===== src/rtl/daten_speicher_steuerung.sv =====
// rtl/daten_speicher_steuerung.sv - data-side memory controller between CPU data port and synchronous DatenRAM
// Optional range check enabled by macro DATENSTEUERUNG_BEREICH_EN.
module daten_speicher_steuerung #(
   parameter int WORDSIZE     = 32,
   parameter int ADRESSBREITE = 32,
   parameter int WORDS        = 256,
   parameter int LESELATENZ   = 1
) (
   input  logic                     Clock,
   input  logic                     Reset,
   input  logic                     LeseDaten,
   input  logic                     SchreibeDaten,
   input  logic [ADRESSBREITE-1:0]  DatenAdresse,
   input  logic [WORDSIZE-1:0]      DatenVonCPU,
   output logic [WORDSIZE-1:0]      DatenZurCPU,
   output logic                     DatenGeladen,
   output logic                     DatenGespeichert,
   output logic [$clog2(WORDS)-1:0] RamAdresse,
   output logic [WORDSIZE-1:0]      RamDatenRein,
   output logic                     RamSchreibenAn,
   input  logic [WORDSIZE-1:0]      RamDatenRaus,
   output logic                     AdressFehler
);

   localparam int RAMBREITE = $clog2(WORDS);

   typedef enum logic [2:0] {BEREIT, LESEN, SCHREIBEN, FERTIG, WARTEN} zustand_t;

   zustand_t   zustand;
   logic [2:0] zaehler;
   logic       leseFehler;
   logic       ausserhalb;
   logic       unusedAdressBits;

`ifdef DATENSTEUERUNG_BEREICH_EN
   assign ausserhalb = (DatenAdresse >= ADRESSBREITE'(WORDS));
`else
   assign ausserhalb = 1'b0;
`endif

   // Without the range check the upper address bits are simply discarded (wrap mod WORDS).
   assign unusedAdressBits = ^DatenAdresse[ADRESSBREITE-1:RAMBREITE];

   always_ff @(posedge Clock or negedge Reset) begin
      if (!Reset) begin
         zustand          <= BEREIT;
         zaehler          <= '0;
         leseFehler       <= 1'b0;
         DatenZurCPU      <= '0;
         DatenGeladen     <= 1'b0;
         DatenGespeichert <= 1'b0;
         RamAdresse       <= '0;
         RamDatenRein     <= '0;
         RamSchreibenAn   <= 1'b0;
         AdressFehler     <= 1'b0;
      end else begin
         DatenGeladen     <= 1'b0;
         DatenGespeichert <= 1'b0;
         RamSchreibenAn   <= 1'b0;
         case (zustand)
            BEREIT: begin
               // Store wins over a simultaneous load request.
               if (SchreibeDaten) begin
                  RamAdresse       <= DatenAdresse[RAMBREITE-1:0];
                  RamDatenRein     <= DatenVonCPU;
                  RamSchreibenAn   <= !ausserhalb;
                  DatenGespeichert <= 1'b1;
                  if (ausserhalb) AdressFehler <= 1'b1;
                  zustand          <= SCHREIBEN;
               end else if (LeseDaten) begin
                  RamAdresse <= DatenAdresse[RAMBREITE-1:0];
                  zaehler    <= 3'(LESELATENZ);
                  leseFehler <= ausserhalb;
                  if (ausserhalb) AdressFehler <= 1'b1;
                  zustand    <= LESEN;
               end
            end
            SCHREIBEN: zustand <= WARTEN;
            LESEN: begin
               if (zaehler == 3'd0) begin
                  DatenZurCPU  <= leseFehler ? '0 : RamDatenRaus;
                  DatenGeladen <= 1'b1;
                  zustand      <= FERTIG;
               end else begin
                  zaehler <= zaehler - 3'd1;
               end
            end
            FERTIG: zustand <= WARTEN;
            // Hold here until the CPU drops both requests so a level never re-triggers.
            WARTEN: begin
               if (!LeseDaten && !SchreibeDaten) zustand <= BEREIT;
            end
            default: zustand <= BEREIT;
         endcase
      end
   end

endmodule


===== config.mk =====
export PLATFORM = asap7
export DESIGN_NAME = daten_speicher_steuerung
export DESIGN_NICKNAME = d
export VERILOG_FILES = /design/src/rtl/daten_speicher_steuerung.sv
export SDC_FILE = /design/constraint.sdc
export NUM_CORES = 1
export LEC_CHECK = 0
export ABC_AREA = 1
export BUFFER_PORTS_ARGS = -buffer_cell BUFx2_ASAP7_75t_R
export CAP_MARGIN = 5
export CORE_MARGIN = 1
export CORE_UTILIZATION = 45
export CORNER = WC
export CTS_CLUSTER_SIZE = 10
export DETAILED_ROUTE_END_ITERATION = 8
export PLACE_DENSITY_LB_ADDON = 0.08
export SLEW_MARGIN = 5
export SYNTH_ARGS = -nofsm -noshare
export SYNTH_HDL_FRONTEND = slang
export SYNTH_SLANG_ARGS = --single-unit

===== constraint.sdc =====
# times in ps, capacitances in fF
create_clock -name Clock -period 400 [get_ports Clock]
set_input_delay 80 -clock Clock [delete_from_list [all_inputs] [get_ports Clock]]
set_output_delay 80 -clock Clock [all_outputs]
set_load 0.5 [all_outputs]

==> results of run 1 <==
==> worst paths after layout <==
check | from | to | slack, ps | depth (start not counted)
worst max-delay path | zustand[0] | RamDatenRein[7] | 15 | 5
worst min-delay path | Reset | RamDatenRein[15] | 10 | 2
worst max register to register | zustand[0] | RamDatenRein[7] | 15 | 5
worst min register to register | DatenZurCPU[20] | DatenZurCPU[20] | 82 | 1
max in group asynchronous | Reset | RamDatenRein[7] | 254 | 3
min in group Clock | RamDatenRaus[19] | DatenZurCPU[19] | 11 | 3
==> flip-flops by register name, indices dropped and copies added (netlist names) <==
name	count
DatenGeladen	1
zaehler	3
DatenZurCPU	32
RamDatenRein	32
zustand	3
RamAdresse	8
RamSchreibenAn	1
==> placed cells by master (no fill, tap or decap), drive strengths merged <==
cell type    n
AND2         1
AO21         2
AOI21       32
BUF        180
DFFASRHQN   80
INV         87
NAND2       54
NAND3        7
NOR2        40
NOR3         2
OA21        40
OAI21        5
TIEHI       80
TIELO        1
XOR2         1
==> logic make-up after synthesis <==
group,count (synthesis)
other,2
and+or+nand+nor,104
AOI/OAI and AO/OA,79
DFF,80
xor gates and xnor gates,1
buffers and inverters,102
==> final cells by class <==
class	instances	area (um^2)
fillers	667	45.9
flip-flops and latches	80	30.3
multi-input cells	184	18.8
repair buffers	167	12.5
inverters	84	3.69
tie cells	81	3.54
well taps	80	2.33
clock buffers	13	1.60
clock inverters	3	0.248
==> routing by layer <==
layer / track usage / vias to the layer above
M3: 0.149 / 214
M7: 0 / -
M1: - / 1488
M2: 0.149 / 2000
M5: 0.0438 / 2
M4: 0.0324 / 116
M6: 0 / 0
==> worst reg2reg max path, stage by stage (launching register included) <==
cell and delay, ps:
DFFASRHQNx1 121, INVx2 40, NOR2x2 32, NAND2x1 31, BUFx5 71, OA21x2 62
==> report_power, final <==
part | switching (W) | internal, W
combinational | 0.000202 | 0.000222
sequential | 0.0000638 | 0.000327
clock | 0.0000629 | 0.0000609
total | 0.000329 | 0.000610
==> what timing repair did <==
item	in CTS	in global routing
hold buffers	1	0
resized for setup	0	1
setup endpoints to repair	0	6
hold endpoints to repair	20	0
==> synthesized netlist by cell type <==
cell type | instances | area share
AND2x2 | 1 | 0.0016
AO21x1 | 2 | 0.0032
AOI21x1 | 32 | 0.068
BUFx12f | 2 | 0.0095
BUFx2 | 4 | 0.0053
BUFx3 | 7 | 0.011
BUFx4f | 1 | 0.0021
BUFx6f | 4 | 0.011
DFFASRHQNx1 | 80 | 0.55
INVx1 | 83 | 0.066
INVx2 | 1 | 0.0011
NAND2x1 | 51 | 0.081
NAND2x2 | 3 | 0.0080
NAND3x1 | 7 | 0.020
NOR2x1 | 38 | 0.060
NOR2x2 | 2 | 0.0053
NOR3x1 | 2 | 0.0058
OA21x2 | 40 | 0.074
OAI21x1 | 5 | 0.011
TIEHIx1 | 1 | 0.00080
TIELOx1 | 1 | 0.00080
XOR2x2 | 1 | 0.0029
==> through the flow <==
stage | setup WS (ps) | power [W] | instance area, um^2 | hold slack, ps
global route | 9.79 | 0.000984 | 73.0 | 3.11
CTS | 6.09 | 0.000949 | 73.0 | 8.05
finish | 15.2 | 0.000940 | 73.0 | 10.5
detailed placement | 9.84 | 0.000827 | 71.1 | 84.4
global placement | 17.1 | 0.000820 | 71.1 | 82.7
floorplan | 16.4 | 0.000700 | 58.5 | 51.8
==> metrics, run 1 <==
status completed; WL final 1020 um; Peak VDD IR 0.00698 V; GPL Wtd Cong 0.520; final core occ 0.614; DRC marker count from the first detailed-route iteration 83; CP Capture Type flop; Clock Path Buffers 2; H-tree levels 3; number of global-route vias before repair 3788; DR vias/cell 5.52; Core Box Area 119 um^2; max-slew violation count 0; Worst-path clk slew 36 ps; placed insts 675; drt pass-1 iters 2; Fin. Hold Viols 0; GRT overflow 0; DRT M2 WL 346 um; post-layout minimum cycle time 385 ps; total track usage 0.0756; Hold Path Class input port to asynchronous set/reset pin; XOR/XNOR Fraction of Synth Area 0.00292; Synth Cell Area 55.0 um^2; crit path DAT 448 ps; #FFs+latches synth 80; HPWL after detailed placement 815 um; DRC violations left 0; Tightest Pin Transition 133 ps; wire per inst 1.48 um; Layout Cells excl Fill 692; share of layout cells above drive strength 1 0.377; Ys Warns 1; Slew HR 0.586; Setup Buffers After CTS 0; I/O pin count 176; max-cap viol count 0; Setup Skew 5.79 ps; Port Buf Inserts 150; Nets 707; CP Buf/Inv Count 2; PwrDens 12900 nW/um^2; Die Y 13.1 um; Num CTS Buffers 9; setup TNS 0 ps; CP cell instances INVx2 > NOR2x2 > NAND2x1 > BUFx5 > OA21x2; row cnt 40; Compound-Gate Fraction of Synth Area 0.156; Antenna Violating Nets Remaining 0; Initial Util 0.462; routed vias 3820; Pleak 640 nW; CTS tree done; worst-skew pair later-pin latency 91 ps; period utilization 0.962; CP Launch Type flop; largest net degree at the start of global routing 34; die area 170 um^2; wire length on M3 475 um; Simple-Gate Fraction of Synth Area 0.183; Post-Syn Instances 368; Clock Sinks 80; DR WL M4 103 um; CP max-delay cell DFFASRHQNx1; largest stage delay on the critical path 121 ps; Area Overhead vs Synth 32.8%; CP delay by family, top flip-flops; largest family of logic cells by synthesized area simple AND/OR/NAND/NOR gates; first-pass GRT wire length 1660 um; Data required, critical path 463 ps; critical path type flop to flop; Syn Area/Cell 0.149 um^2; Yosys cell types 22; RSZ-0062 raised after global routing no; Fmax achieved 2600 MHz; Inserted Diodes 0; Chip Width 13.1 um; adder-cell share of the synthesized area 0; final setup violation count 0; CTS root buf BUFx4; CP Max Fanout 32; Seq/Total Area, Yosys 0.551
Note: power is estimated with default switching activity, not from simulation.
==> inputs of run 2 (changes only) <==
--- a/config.mk
+++ b/config.mk
@@ -8,11 +8,11 @@
 export ABC_AREA = 1
 export BUFFER_PORTS_ARGS = -buffer_cell BUFx2_ASAP7_75t_R
 export CAP_MARGIN = 5
-export CORE_MARGIN = 1
 export CORE_UTILIZATION = 45
 export CORNER = WC
 export CTS_CLUSTER_SIZE = 10
 export DETAILED_ROUTE_END_ITERATION = 8
+export HOLD_SLACK_MARGIN = 15.0
 export PLACE_DENSITY_LB_ADDON = 0.08
 export SLEW_MARGIN = 5
 export SYNTH_ARGS = -nofsm -noshare
==> run 2 against run 1 <==
Worst hold slack improved by 27 ps. First-iteration DRC count fell by 12%. Clock-buffer cell count did not move. Cell area rose by 7.3%. Critical endpoint unchanged.
==> metrics, run 2 (synthesized netlist as in run 1, its figures left out) <==
cells on worst reg2reg path 5 (unchanged); Slew HR 0.589 (was 0.586); Nets 780 (was 707); Antenna Violating Nets Remaining 0 (unchanged); max-cap viol count 0 (unchanged); CP delay by family, top flip-flops (unchanged); Port Buf Inserts 150 (unchanged); Worst-path clk slew 37 ps (was 36 ps); crit path DAT 446 ps (was 448 ps); CP Max Fanout 32 (unchanged); CTS tree done (unchanged); R2R Path End RamDatenRein[7] (unchanged); GRT overflow 0 (unchanged); total track usage 0.0780 (was 0.0756); PwrDens 12100 nW/um^2 (was 12900 nW/um^2); Core Box Area 119 um^2 (unchanged); row cnt 40 (unchanged); die area 170 um^2 (unchanged); wire length on M3 529 um (was 475 um); number of global-route vias before repair 3992 (was 3788); CP cell instances INVx2 > NOR2x2 > NAND2x1 > BUFx5 > OA21x2 (unchanged); critical path type flop to flop (unchanged); Worst Setup EP RamDatenRein[7] (unchanged); CP Capture Type flop (unchanged); setup TNS 0 ps (unchanged); DR WL M4 100 um (was 103 um); DRT M2 WL 355 um (was 346 um); I/O pin count 176 (unchanged); period utilization 0.958 (was 0.962); most frequent cells in the layout 232 x BUFx2, 83 x INVx1, 80 x DFFASRHQNx1, 80 x TIEHIx1, 51 x NAND2x1 (was 159 x BUFx2, 83 x INVx1, 80 x DFFASRHQNx1, 80 x TIEHIx1, 51 x NAND2x1); GPL Wtd Cong 0.520 (unchanged); drt pass-1 iters 3 (was 2); Clock Path Buffers 2 (unchanged); cell area after layout 78.4 um^2 (was 73.0 um^2); status completed (unchanged); routed vias 4065 (was 3820); Peak VDD IR 0.00689 V (was 0.00698 V); placed standard-cell area 71.1 um^2 (unchanged); CP Launch Type flop (unchanged); worst reg-to-reg setup slack 17 ps (was 15 ps); Clock Sinks 80 (unchanged); Fin. Hold Viols 0 (unchanged); Fmax achieved 2610 MHz (was 2600 MHz); crit path from zustand[0] (unchanged); H-tree levels 3 (unchanged); final setup violation count 0 (unchanged); highest metal used M5; Num CTS Buffers 9 (unchanged); CP Buf/Inv Count 2 (unchanged); post-layout minimum cycle time 383 ps (was 385 ps); Chip Width 13.1 um (unchanged); Pleak 709 nW (was 640 nW); Area Overhead vs Synth 42.4% (was 32.8%); CP Depth 5 (unchanged); DRC violations left 0 (unchanged); max-slew violation count 0 (unchanged); Setup Skew 5.91 ps (was 5.79 ps); largest net degree at the start of global routing 34 (unchanged); WL final 1070 um (was 1020 um); share of layout cells above drive strength 1 0.444 (was 0.377); commonest non-fill, non-tap cell in the layout BUFx2 (unchanged); largest stage delay on the critical path 121 ps (about the same); first-pass GRT wire length 1720 um (was 1660 um); wire per inst 1.39 um (was 1.48 um); final hold slack 37.7 ps (was 10.5 ps); Tightest Pin Transition 132 ps (was 133 ps); Inserted Diodes 0 (unchanged); Hold Path Class input port to flop (was input port to asynchronous set/reset pin); worst-skew pair later-pin latency 91 ps (about the same); # fillers 652 (was 667); CP max-delay cell DFFASRHQNx1 (unchanged); Die Y 13.1 um (unchanged); Reg2Reg Launch Point zustand[0] (unchanged); DR vias/cell 5.31 (was 5.52); Initial Util 0.462 (unchanged); DRC marker count from the first detailed-route iteration 73 (was 83); RSZ-0062 raised after global routing no (unchanged); CTS root buf BUFx4 (unchanged); Data required, critical path 463 ps (about the same); biggest regs DatenZurCPU: 32 flops, RamDatenRein: 32 flops, RamAdresse: 8 flops (unchanged); HPWL after detailed placement 815 um (unchanged)
-- run 2: changes by cell type in the layout (fill, tap and decap cells not counted), sizes merged --
cell and change:
BUF +73
-- run 2: worst register-to-register path, stage delays in order (launching register included) --
cell and delay [ps]:
DFFASRHQNx1 121, INVx2 40, NOR2x2 32, NAND2x1 31
BUFx5 72, OA21x2 59
-- run 2: stage by stage --
| step | util | setup slack, ps | total power, W | instances |
|---|---|---|---|---|
| 2_1_floorplan | - | 16.4 | 0.000700 | 447 |
| 3_3_place_gp | 0.598 | 17.1 | 0.000820 | 675 |
| 3_5_place_dp | 0.598 | 9.84 | 0.000827 | 675 |
| 4_1_cts | 0.641 | 6.09 | 0.000955 | 736 |
| 5_1_grt | 0.659 | 9.26 | 0.000995 | 765 |
| 6_report | 0.659 | 17.0 | 0.000950 | 765 |
-- run 2: cell type report --
type	instances	area [um^2]	share of cell area
tie	81	3.54	0.0452
tap	80	2.33	0.0298
multi-input combinational	184	18.8	0.240
sequential	80	30.3	0.387
clock inverter	3	0.248	0.00316
timing repair buffer	240	17.8	0.228
inverter	84	3.69	0.0471
clock buffer	13	1.60	0.0205
-- run 2: how the worst min path moves through the flow --
stage	startpoint	to	slack, ps	depth (start not counted)
floorplan	Reset	DatenGeladen	52	0
CTS	DatenVonCPU[5]	RamDatenRein[5]	15	2
global route	RamDatenRaus[20]	DatenZurCPU[20]	30	4
finish	RamDatenRaus[20]	DatenZurCPU[20]	38	4
global placement	DatenZurCPU[23]	DatenZurCPU[23]	83	1
detailed placement	DatenZurCPU[5]	DatenZurCPU[5]	84	1
-- run 2: timing repair --
action | in CTS | in global routing
hold buffers | 45 | 29
hold endpoints to repair | 63 | 29
setup buffers | 0 | 0
gates resized for setup | 0 | 1
setup endpoints to repair | 0 | 6
-- run 2: where the power goes --
part / total [W] / internal [W] / leakage [nW] / switching [W]
clock: 0.000123 / 0.0000609 / 32.4 / 0.0000618
combinational: 0.000435 / 0.000229 / 465 / 0.000206
sequential: 0.000392 / 0.000327 / 211 / 0.0000642
-- run 2: metal layers --
layer  GRT usage  vias up
M1             -     1634
M2         0.154     2110
M3         0.160      218
M4        0.0317      103
M5        0.0384        0
M6             0        0
M7             0        -
==> inputs of run 3 (changes only) <==
--- a/config.mk
+++ b/config.mk
@@ -5,7 +5,7 @@
 export SDC_FILE = /design/constraint.sdc
 export NUM_CORES = 1
 export LEC_CHECK = 0
-export ABC_AREA = 1
+export ABC_AREA = 0
 export BUFFER_PORTS_ARGS = -buffer_cell BUFx2_ASAP7_75t_R
 export CAP_MARGIN = 5
 export CORE_UTILIZATION = 45
==> run 3 against run 2 <==
Die area down 3.0%. Fmax up 2.6%. Core utilization down 1.8 points. Clock skew shrank 1.3 ps. Area after synthesis shrank 3.5%. Largest power group unchanged. Critical endpoint is now DatenZurCPU[6]. Critical path depth fell by 1.
==> metrics, run 3 <==
status completed (unchanged); CP Capture Type flop (unchanged); CTS root buf BUFx4 (unchanged); biggest regs DatenZurCPU: 32 flops, RamDatenRein: 32 flops, RamAdresse: 8 flops (unchanged); GPL Wtd Cong 0.529 (was 0.520); Clock Sinks 80 (unchanged); Synth area leaders DFFASRHQNx1 57%, OA21x2 7.1%, AO21x1 6.6%, INVx1 6.5%, OR4x1 6.3% (was DFFASRHQNx1 55%, NAND2x1 8.1%, OA21x2 7.4%, AOI21x1 6.8%, INVx1 6.6%); PwrDens 12400 nW/um^2 (was 12100 nW/um^2); CP Max Fanout 9 (was 32); commonest non-fill, non-tap cell in the layout BUFx2 (unchanged); Nets 719 (was 780); number of global-route vias before repair 3830 (was 3992); Area Overhead vs Synth 37.2% (was 42.4%); Peak VDD IR 0.00641 V (was 0.00689 V); Die Y 12.9 um (was 13.1 um); share of layout cells above drive strength 1 0.416 (was 0.444); count leader, synth DFFASRHQNx1 (was INVx1); Async SR Flop Fraction 1.00 (unchanged); critical path type flop to flop (unchanged); CTS tree done (unchanged); Port Buf Inserts 150 (unchanged); HPWL after detailed placement 847 um (was 815 um); GRT overflow 0 (unchanged); Worst-path clk slew 33 ps (was 37 ps); wire per inst 1.65 um (was 1.39 um); DRC marker count from the first detailed-route iteration 71 (was 73); final setup violation count 0 (unchanged); H-tree levels 3 (unchanged); worst reg-to-reg setup slack 27 ps (was 17 ps); main flop type after synthesis DFFASRHQNx1 (unchanged); Antenna Violating Nets Remaining 0 (unchanged); Setup Buffers After CTS 0 (unchanged); max-slew violation count 0 (unchanged); Ys Warns 1 (unchanged); WL final 1150 um (was 1070 um); area share of the largest cell type after synthesis 0.571 (was 0.551); Layout Cells excl Fill 700 (was 765); Yosys cell types 26 (was 22); Post-Syn Instances 354 (was 368); RSZ-0062 raised after global routing no (unchanged); routed vias 4054 (was 4065); Pleak 649 nW (was 709 nW); DR vias/cell 5.79 (was 5.31); Chip Width 12.9 um (was 13.1 um); placed insts 653 (was 675); Hold Path Class input port to asynchronous set/reset pin (was input port to flop); Clock Path Buffers 2 (unchanged); Initial Util 0.467 (was 0.462); Fmax achieved 2680 MHz (was 2610 MHz); first-pass GRT wire length 1770 um (was 1720 um); die area 165 um^2 (was 170 um^2); Num CTS Buffers 9 (unchanged); DRC violations left 0 (unchanged); #FFs+latches synth 80 (unchanged); Setup Skew 4.57 ps (was 5.91 ps); most frequent cells in the layout 194 x BUFx2, 80 x DFFASRHQNx1, 80 x TIEHIx1 (was 232 x BUFx2, 83 x INVx1, 80 x DFFASRHQNx1, 80 x TIEHIx1, 51 x NAND2x1); total track usage 0.0830 (was 0.0780); Inserted Diodes 0 (unchanged); CP Launch Type flop (unchanged); max-cap viol count 0 (unchanged); setup TNS 0 ps (unchanged); post-layout minimum cycle time 373 ps (was 383 ps); largest net degree at the start of global routing 37 (was 34); period utilization 0.933 (was 0.958); row cnt 39 (was 40); Seq/Total Area, Yosys 0.571 (was 0.551); worst-skew pair later-pin latency 90 ps (was 91 ps); Slew HR 0.472 (was 0.589); Core Box Area 114 um^2 (was 119 um^2); I/O pin count 176 (unchanged); crit path DAT 435 ps (was 446 ps); Fin. Hold Viols 0 (unchanged); Data required, critical path 461 ps (was 463 ps); Tightest Pin Transition 169 ps (was 132 ps); Synth Cell Area 53.1 um^2 (was 55.0 um^2); drt pass-1 iters 4 (was 3); Yosys top cell by area DFFASRHQNx1 (unchanged); Post-synth top cells 80 x DFFASRHQNx1, 79 x INVx1, 40 x AO21x1, 37 x OA21x2, 33 x OR4x1 (was 83 x INVx1, 80 x DFFASRHQNx1, 51 x NAND2x1, 40 x OA21x2, 38 x NOR2x1); Syn Area/Cell 0.150 um^2 (was 0.149 um^2)
[run 3: changes by cell type after synthesis, sizes merged, moves of 2 or more]
cell,delta
AND4,+2
OAI21,-5
NOR2,-9
AND3,+10
BUF,+8
AO21,+38
AOI211,+2
OA21,-3
NAND3,-6
NAND2,-51
OR4,+33
INV,-5
NOR3,-2
AOI21,-32
[run 3: critical path, stage by stage (launching register included)]
cell         delay [ps]
DFFASRHQNx1         123
INVx1                36
AND5x2               87
BUFx2                58
OA21x2               40
[run 3: area by class of cell]
class | instances | area (um^2)
tie | 81 | 3.54
multi-input combinational | 167 | 16.5
fill | 635 | 40.9
sequential | 80 | 30.3
inverter | 79 | 3.46
clock buffer | 14 | 1.52
timing repair buffer | 201 | 15.2
tap | 78 | 2.27
[run 3: final timing paths]
| check | startpoint | endpoint | cells past startpoint |
|---|---|---|---|
| max | zustand[0] | DatenZurCPU[6] | 4 |
| min | Reset | DatenZurCPU[21] | 2 |
| max reg2reg | zustand[0] | DatenZurCPU[6] | 4 |
| min reg2reg | RamAdresse[4] | RamAdresse[4] | 2 |
| max in group asynchronous | Reset | RamDatenRein[15] | 3 |
| min in group Clock | DatenAdresse[4] | RamAdresse[4] | 3 |
[run 3: power by group]
group | total [W] | switching (W) | internal (W) | leakage (nW)
clock | 0.000108 | 0.0000559 | 0.0000521 | 25.2
sequential | 0.000368 | 0.0000478 | 0.000320 | 192
combinational | 0.000430 | 0.000198 | 0.000231 | 431
[run 3: metrics by stage]
step,util,worst slack [ps],total power (W),hold slack (ps),instance area (um^2)
after global routing,0.641,14.3,0.000945,25.5,72.8
after global placement,0.606,36.0,0.000796,102,68.9
final,0.641,26.7,0.000906,29.1,72.8
after floorplan,-,66.0,0.000667,51.8,56.5
after detailed placement,0.606,29.5,0.000801,102,68.9
after CTS,0.626,25.9,0.000910,15.0,71.2
[run 3: metal layers]
layer | vias up | global-route usage | wire length [um]
M2 | 2086 | 0.176 | 406
M4 | 98 | 0.0367 | 131
M6 | 0 | 0 | 0
M3 | 292 | 0.154 | 523
M1 | 1578 | - | -
M5 | 0 | 0.0464 | 91
M7 | - | 0 | 0
[run 3: logic make-up (layout without fill, tap and decap cells)]
kind of cell	Yosys count	count (layout)	share of synthesized area
buffers and inverters	105	294	0.115
other	2	81	0.00165
and+or+nand+nor	85	85	0.158
DFF	80	80	0.571
AOI/OAI and AO/OA	82	82	0.153
[run 3: timing repair]
item,in CTS,in global routing
gates resized for setup,0,0
hold endpoints to repair,43,22
setup endpoints to repair,0,0
hold buffers,11,22
